[config.mk]
export PLATFORM = asap7
export DESIGN_NAME = scpu_core
export DESIGN_NICKNAME = d
export VERILOG_FILES = /design/src/rtl/scpu_core.sv
export SDC_FILE = /design/constraint.sdc
export NUM_CORES = 2
export LEC_CHECK = 0
export BUFFER_PORTS_ARGS = -buffer_cell BUFx2_ASAP7_75t_R
export CAP_MARGIN = 40
export CELL_PAD_IN_SITES_DETAIL_PLACEMENT = 1
export CELL_PAD_IN_SITES_GLOBAL_PLACEMENT = 2
export CORE_ASPECT_RATIO = 1.25
export CORE_MARGIN = 2
export CORE_UTILIZATION = 25
export CORNER = WC
export CTS_CLUSTER_SIZE = 40
export DETAILED_ROUTE_END_ITERATION = 8
export PLACE_DENSITY_LB_ADDON = 0.1
export SYNTH_ARGS = -nofsm -noshare
export SYNTH_HDL_FRONTEND = slang
export SYNTH_SLANG_ARGS = --single-unit
[constraint.sdc]
# times in ps, capacitances in fF
create_clock -name clk -period 2330 [get_ports clk]
set_input_delay 116.5 -clock clk [delete_from_list [all_inputs] [get_ports clk]]
set_output_delay 116.5 -clock clk [all_outputs]
set_load 5 [all_outputs]
[src/rtl/scpu_core.sv]
// scpu_core: single-cycle 32-bit MIPS-subset CPU core.
//
// Every instruction is decoded and executed within one clock. The register
// file write-back and the PC update happen together on the rising edge.
//
// Ports:
//   clk        system clock, rising-edge active
//   reset      asynchronous active-low reset (0 = reset asserted)
//   Data_in    read data from data memory/IO (lw)
//   inst_in    instruction word at address PC_out
//   MIO_ready  bus ready (reserved, ignored)
//   INT        interrupt request (reserved, ignored)
//   PC_out     current PC, byte address
//   Addr_out   ALU result; memory address for lw/sw
//   Data_out   rt read value; store data for sw
//   mem_w      high only while the current instruction is sw
//   CPU_MIO    high while the current instruction is lw or sw
module scpu_core #(
    parameter logic [31:0] RESET_PC = 32'h0000_0000
) (
    input  logic        clk,
    input  logic        reset,
    input  logic [31:0] Data_in,
    input  logic [31:0] inst_in,
    input  logic        MIO_ready,
    input  logic        INT,
    output logic [31:0] PC_out,
    output logic [31:0] Addr_out,
    output logic [31:0] Data_out,
    output logic        mem_w,
    output logic        CPU_MIO
);

    typedef enum logic [3:0] {
        ALU_ADD,
        ALU_SUB,
        ALU_AND,
        ALU_OR,
        ALU_XOR,
        ALU_NOR,
        ALU_SLT,
        ALU_SLL,
        ALU_SRL,
        ALU_LUI
    } alu_op_e;

    // Opcodes
    localparam logic [5:0] OP_RTYPE = 6'h00;
    localparam logic [5:0] OP_J     = 6'h02;
    localparam logic [5:0] OP_JAL   = 6'h03;
    localparam logic [5:0] OP_BEQ   = 6'h04;
    localparam logic [5:0] OP_BNE   = 6'h05;
    localparam logic [5:0] OP_ADDI  = 6'h08;
    localparam logic [5:0] OP_SLTI  = 6'h0A;
    localparam logic [5:0] OP_ANDI  = 6'h0C;
    localparam logic [5:0] OP_ORI   = 6'h0D;
    localparam logic [5:0] OP_XORI  = 6'h0E;
    localparam logic [5:0] OP_LUI   = 6'h0F;
    localparam logic [5:0] OP_LW    = 6'h23;
    localparam logic [5:0] OP_SW    = 6'h2B;

    // R-type function codes
    localparam logic [5:0] FN_SLL = 6'h00;
    localparam logic [5:0] FN_SRL = 6'h02;
    localparam logic [5:0] FN_JR  = 6'h08;
    localparam logic [5:0] FN_ADD = 6'h20;
    localparam logic [5:0] FN_SUB = 6'h22;
    localparam logic [5:0] FN_AND = 6'h24;
    localparam logic [5:0] FN_OR  = 6'h25;
    localparam logic [5:0] FN_XOR = 6'h26;
    localparam logic [5:0] FN_NOR = 6'h27;
    localparam logic [5:0] FN_SLT = 6'h2A;

    // ------------------------------------------------------------------
    // Architectural state
    // ------------------------------------------------------------------
    logic [31:0] pc_q, pc_d;
    logic [31:0] regs_q [32];

    // ------------------------------------------------------------------
    // Instruction fields
    // ------------------------------------------------------------------
    logic [5:0]  opcode;
    logic [4:0]  rs, rt, rd, shamt;
    logic [5:0]  funct;
    logic [15:0] imm16;
    logic [25:0] target26;

    assign opcode   = inst_in[31:26];
    assign rs       = inst_in[25:21];
    assign rt       = inst_in[20:16];
    assign rd       = inst_in[15:11];
    assign shamt    = inst_in[10:6];
    assign funct    = inst_in[5:0];
    assign imm16    = inst_in[15:0];
    assign target26 = inst_in[25:0];

    // Reserved inputs, deliberately not used by this core.
    logic unused_inputs;
    assign unused_inputs = MIO_ready ^ INT;

    // ------------------------------------------------------------------
    // Register file read ports ($0 hard-wired to zero)
    // ------------------------------------------------------------------
    logic [31:0] rs_val, rt_val;

    assign rs_val = (rs == 5'd0) ? '0 : regs_q[rs];
    assign rt_val = (rt == 5'd0) ? '0 : regs_q[rt];

    // ------------------------------------------------------------------
    // Control decode
    // ------------------------------------------------------------------
    alu_op_e     alu_op;
    logic        src_imm;     // ALU operand B from immediate
    logic        imm_zext;    // zero-extend instead of sign-extend
    logic        reg_we;
    logic [4:0]  wr_addr;
    logic        wr_from_mem;
    logic        wr_link;     // jal: write PC+4
    logic        is_lw, is_sw, is_beq, is_bne, is_j, is_jr;

    always_comb begin
        alu_op      = ALU_ADD;
        src_imm     = 1'b0;
        imm_zext    = 1'b0;
        reg_we      = 1'b0;
        wr_addr     = rt;
        wr_from_mem = 1'b0;
        wr_link     = 1'b0;
        is_lw       = 1'b0;
        is_sw       = 1'b0;
        is_beq      = 1'b0;
        is_bne      = 1'b0;
        is_j        = 1'b0;
        is_jr       = 1'b0;

        unique case (opcode)
            OP_RTYPE: begin
                wr_addr = rd;
                reg_we  = 1'b1;
                unique case (funct)
                    FN_ADD:  alu_op = ALU_ADD;
                    FN_SUB:  alu_op = ALU_SUB;
                    FN_AND:  alu_op = ALU_AND;
                    FN_OR:   alu_op = ALU_OR;
                    FN_XOR:  alu_op = ALU_XOR;
                    FN_NOR:  alu_op = ALU_NOR;
                    FN_SLT:  alu_op = ALU_SLT;
                    FN_SLL:  alu_op = ALU_SLL;
                    FN_SRL:  alu_op = ALU_SRL;
                    FN_JR: begin
                        reg_we = 1'b0;
                        is_jr  = 1'b1;
                    end
                    default: reg_we = 1'b0;
                endcase
            end
            OP_ADDI: begin
                alu_op  = ALU_ADD;
                src_imm = 1'b1;
                reg_we  = 1'b1;
            end
            OP_SLTI: begin
                alu_op  = ALU_SLT;
                src_imm = 1'b1;
                reg_we  = 1'b1;
            end
            OP_ANDI: begin
                alu_op   = ALU_AND;
                src_imm  = 1'b1;
                imm_zext = 1'b1;
                reg_we   = 1'b1;
            end
            OP_ORI: begin
                alu_op   = ALU_OR;
                src_imm  = 1'b1;
                imm_zext = 1'b1;
                reg_we   = 1'b1;
            end
            OP_XORI: begin
                alu_op   = ALU_XOR;
                src_imm  = 1'b1;
                imm_zext = 1'b1;
                reg_we   = 1'b1;
            end
            OP_LUI: begin
                alu_op  = ALU_LUI;
                src_imm = 1'b1;
                reg_we  = 1'b1;
            end
            OP_LW: begin
                src_imm     = 1'b1;
                reg_we      = 1'b1;
                wr_from_mem = 1'b1;
                is_lw       = 1'b1;
            end
            OP_SW: begin
                src_imm = 1'b1;
                is_sw   = 1'b1;
            end
            OP_BEQ: begin
                alu_op = ALU_SUB;
                is_beq = 1'b1;
            end
            OP_BNE: begin
                alu_op = ALU_SUB;
                is_bne = 1'b1;
            end
            OP_J: begin
                is_j = 1'b1;
            end
            OP_JAL: begin
                is_j    = 1'b1;
                reg_we  = 1'b1;
                wr_addr = 5'd31;
                wr_link = 1'b1;
            end
            default: ;
        endcase
    end

    // ------------------------------------------------------------------
    // ALU
    // ------------------------------------------------------------------
    logic [31:0] imm_ext, alu_a, alu_b, alu_res;

    assign imm_ext = imm_zext ? {16'h0000, imm16} : {{16{imm16[15]}}, imm16};
    assign alu_a   = rs_val;
    assign alu_b   = src_imm ? imm_ext : rt_val;

    always_comb begin
        alu_res = '0;
        unique case (alu_op)
            ALU_ADD: alu_res = alu_a + alu_b;
            ALU_SUB: alu_res = alu_a - alu_b;
            ALU_AND: alu_res = alu_a & alu_b;
            ALU_OR:  alu_res = alu_a | alu_b;
            ALU_XOR: alu_res = alu_a ^ alu_b;
            ALU_NOR: alu_res = ~(alu_a | alu_b);
            ALU_SLT: alu_res = {31'd0, ($signed(alu_a) < $signed(alu_b))};
            // Shifts operate on rt, not on the rs/imm operand path.
            ALU_SLL: alu_res = rt_val << shamt;
            ALU_SRL: alu_res = rt_val >> shamt;
            ALU_LUI: alu_res = {imm16, 16'h0000};
            default: alu_res = '0;
        endcase
    end

    // ------------------------------------------------------------------
    // Next PC
    // ------------------------------------------------------------------
    logic [31:0] pc_plus4, br_target, j_target;
    logic        rs_eq_rt, br_taken;

    assign pc_plus4  = pc_q + 32'd4;
    assign br_target = pc_plus4 + {imm_ext[29:0], 2'b00};
    assign j_target  = {pc_plus4[31:28], target26, 2'b00};
    assign rs_eq_rt  = (rs_val == rt_val);
    assign br_taken  = (is_beq & rs_eq_rt) | (is_bne & ~rs_eq_rt);

    always_comb begin
        pc_d = pc_plus4;
        if (is_jr) begin
            pc_d = rs_val;
        end else if (is_j) begin
            pc_d = j_target;
        end else if (br_taken) begin
            pc_d = br_target;
        end
    end

    // ------------------------------------------------------------------
    // Write-back
    // ------------------------------------------------------------------
    logic [31:0] wr_data;

    always_comb begin
        wr_data = alu_res;
        if (wr_link) begin
            wr_data = pc_plus4;
        end else if (wr_from_mem) begin
            wr_data = Data_in;
        end
    end

    always_ff @(posedge clk or negedge reset) begin
        if (!reset) begin
            pc_q <= RESET_PC;
            for (int unsigned i = 0; i < 32; i++) begin
                regs_q[i] <= '0;
            end
        end else begin
            pc_q <= pc_d;
            if (reg_we && (wr_addr != 5'd0)) begin
                regs_q[wr_addr] <= wr_data;
            end
        end
    end

    // ------------------------------------------------------------------
    // Outputs
    // ------------------------------------------------------------------
    assign PC_out   = pc_q;
    assign Addr_out = alu_res;
    assign Data_out = rt_val;
    assign mem_w    = is_sw;
    assign CPU_MIO  = is_lw | is_sw;

endmodule

==> flow_summary.json <==
{
  "status": "completed",
  "p_comb_frac": 0.436,
  "end_kind": "output port",
  "syn_inst": 9544,
  "critPathLaunch": "inst_in[16]",
  "p_per_area_mw_per_mm2": 1318,
  "dp_hpwl_um": 38820,
  "cts_tree": "built",
  "yosys.area.top_type": "DFFASRHQNx1",
  "maxCapViolCount": 0,
  "leakage_nw": 13030,
  "dr.pass1.iters": 6,
  "fin_skew_ps": 19.21,
  "rsz0062_at_grt": "false",
  "drt-initial-drc-count": 2496,
  "fmax_mhz": 540.3,
  "die_w_um": 65.83,
  "path_clk_slew_ps": 24,
  "sequentialPowerShare": 0.294,
  "pin_count": 166,
  "gr-total-overflow": 0,
  "cts.path.max_buffers": 4,
  "routedWlPerCell_um": 5.128,
  "vdd_ir_drop_max_mv": 0.6694,
  "via_count": 103400,
  "fin_area_mm2": 0.001270,
  "hold_violations": 0,
  "die-area_mm2": 0.005351,
  "area_growth_pct": 6.283,
  "fin_setup_tns_ps": 0,
  "cp.buffers_inverters": 8,
  "slowest_stage": "BUFx5",
  "grt_pass1_vias": 87180,
  "drc": 0,
  "synth_common_cells": "NAND2x1 (1325), AO21x1 (1156), OA21x2 (1143)",
  "synth_top_area_share": 0.3249,
  "wl_um": 56760,
  "core_mm2": 0.004750,
  "crit_fanout": 67,
  "avgSynthCellArea_um2": 0.1252,
  "htree_num_levels": 3,
  "path_class": "input port to output port",
  "diodes": 0,
  "io_buffers": 163,
  "synth.most_common_cell": "NAND2x1",
  "cp.required_ps": 2214,
  "ys_seq_area_frac": 0.3249,
  "start_kind": "input port",
  "swShare": 0.3792,
  "initial_core_util": 0.2515,
  "cts_inserted_buffers": 74,
  "yosys_warnings": 1,
  "syn_area_mm2": 0.001195,
  "cp_slowest_stage_delay_ps": 137,
  "crit_family": "buffers and inverters",
  "die_y_um": 81.28,
  "period_share": 0.7943,
  "worst_pin_slew_ps": 300.4,
  "grt_usage": 0.1212,
  "insertion_delay_ps": 171,
  "clock_sinks": 1024,
  "regToRegStartpoint": "regs_q[453]$_DFFE_PN0P_",
  "place_area_mm2": 0.001230,
  "power_frac_clock": 0.269,
  "gp_congestion": 0.6235,
  "num-nets-final": 10240,
  "fillers": 24740,
  "routed_via_density": 9.343,
  "p_sw_mw": 0.6346,
  "grt_pass1_wl_um": 73630,
  "worstPathArrival_ps": 1734,
  "antenna_left": 0,
  "synthDistinctLibCells": 45,
  "drive_gt1_frac": 0.3383,
  "intPower_mw": 1.026,
  "ys_seq_elements": 1024,
  "drv_slew": 0,
  "hp-class": "input port to async pin",
  "relSlewSlack": 0.06128,
  "rows": 285,
  "cts_root_buf": "BUFx16f",
  "post-route-min-period_ps": 1851,
  "grt_max_degree": 79,
  "synthTopCellsByArea": "DFFASRHQNx1 (32%), OA21x2 (9.8%), NAND2x1 (9.7%)",
  "finalSetupViolCount": 0,
  "async_reset_ff_frac": 1.000,
  "yosys_most_used_dff": "DFFASRHQNx1"
}
==> power groups by stage <==
stage	sequential [mW]	clock (mW)	combinational, mW
6_report	0.492	0.451	0.730
5_1_grt	0.497	0.471	0.760
4_1_cts	0.492	0.458	0.730
3_5_place_dp	0.499	0	0.726
3_3_place_gp	0.498	0	0.724
2_1_floorplan	0.490	0	0.589
==> final cells by class <==
| class | instances | area [µm²] | share of cell area |
|---|---|---|---|
| sequential | 1024 | 388.2 | 0.3057 |
| tap | 857 | 24.99 | 0.01968 |
| timing repair buffer | 481 | 42.17 | 0.03321 |
| clock inverter | 12 | 2.129 | 0.001677 |
| multi-input combinational | 6844 | 698.7 | 0.5503 |
| clock buffer | 112 | 36.87 | 0.02904 |
| inverter | 715 | 31.80 | 0.02505 |
| tie | 1024 | 44.79 | 0.03528 |
==> cell usage in the layout, fill, tap and decap left out, types with 99 or more instances in the layout <==
cell type       n
NAND2x1      1325
AO21x1       1144
OA21x2       1143
DFFASRHQNx1  1024
TIEHIx1      1024
OA211x2       880
INVx1         699
OR3x1         410
AND2x2        377
BUFx2         325
NOR2x1        263
AND3x1        230
AO221x1       159
XNOR2x2       128
OAI21x1        99
==> layer usage <==
| layer | vias up | wire length [µm] | GRT usage |
|---|---|---|---|
| M6 | 2 | 0 | 0 |
| M1 | 33540 | - | - |
| M3 | 5421 | 29800 | 0.2721 |
| M4 | 454 | 3895 | 0.02412 |
| M7 | - | 0 | 0 |
| M2 | 64000 | 21880 | 0.2678 |
| M5 | 2 | 1188 | 0.01708 |
==> worst reg2reg max path, stage by stage, from the launching register on <==
cell and delay (ps):
DFFASRHQNx1 107, NAND2x1 20, OA211x2 57, OA21x2 37
OR3x1 48, AO221x1 97, OA21x2 97, XNOR2x2 80
AND4x1 56, AO221x1 81, AO221x1 96, AND3x1 70
OR2x2 42, MAJx2 33, INVx1 17, MAJx2 43
INVx1 22, FAx1 69, INVx1 22, AO221x1 46
AO221x1 48, AO221x1 48, AO21x1 42, AO31x2 39
OA22x2 63, BUFx2 96, AO21x1 86
==> state kept, by name, summed over array words and instances (netlist names) <==
name,flops
regs_q,992
PC_out,32
==> repair_timing <==
item | CTS | global route
hold buffers | 5 | 0
endpoints found under the setup margin | 0 | 0
setup buffers | 0 | 0
endpoints found under the hold margin | 51 | 0
==> path summary, 6_finish.rpt <==
| kind | end | slack, ps | depth (start not counted) |
|---|---|---|---|
| min reg2reg | regs_q[58]$_DFFE_PN0P_ | 87 | 1 |
| max in group asynchronous | regs_q[55]$_DFFE_PN0P_ | 1710 | 7 |
| max reg2reg | regs_q[959]$_DFFE_PN0P_ | 750 | 26 |
| min | regs_q[11]$_DFFE_PN0P_ | 31 | 4 |
| min in group clk | PC_out[10]$_DFF_PN0_ | 44 | 3 |
| max | Addr_out[31] | 479 | 28 |
==> logic make-up after synthesis <==
| family | synth area share |
|---|---|
| AO/OA/AOI/OAI | 0.3436 |
| AND/OR/NAND/NOR | 0.2123 |
| buffers and inverters | 0.09027 |
| flip-flops | 0.3249 |
| XOR/XNOR | 0.02054 |
| adder cells (fa/ha/maj) | 0.008324 |
| other | 0.00003662 |
==> metrics by stage <==
| step | instances | setup slack, ps | utilization | hold WS, ps | power, mW |
|---|---|---|---|---|---|
| 6_report | 11070 | 479.3 | 0.2673 | 31.18 | 1.673 |
| 5_1_grt | 11070 | 438.1 | 0.2673 | 18.29 | 1.728 |
| 4_1_cts | 11070 | 520.0 | 0.2673 | 4.510 | 1.680 |
| 3_5_place_dp | 10940 | 437.3 | 0.2589 | 86.94 | 1.226 |
| 3_3_place_gp | 10940 | 430.3 | 0.2589 | 85.38 | 1.222 |
| 2_1_floorplan | 10570 | 975.5 | - | 80.96 | 1.079 |
(Power assumes the default switching activity.)
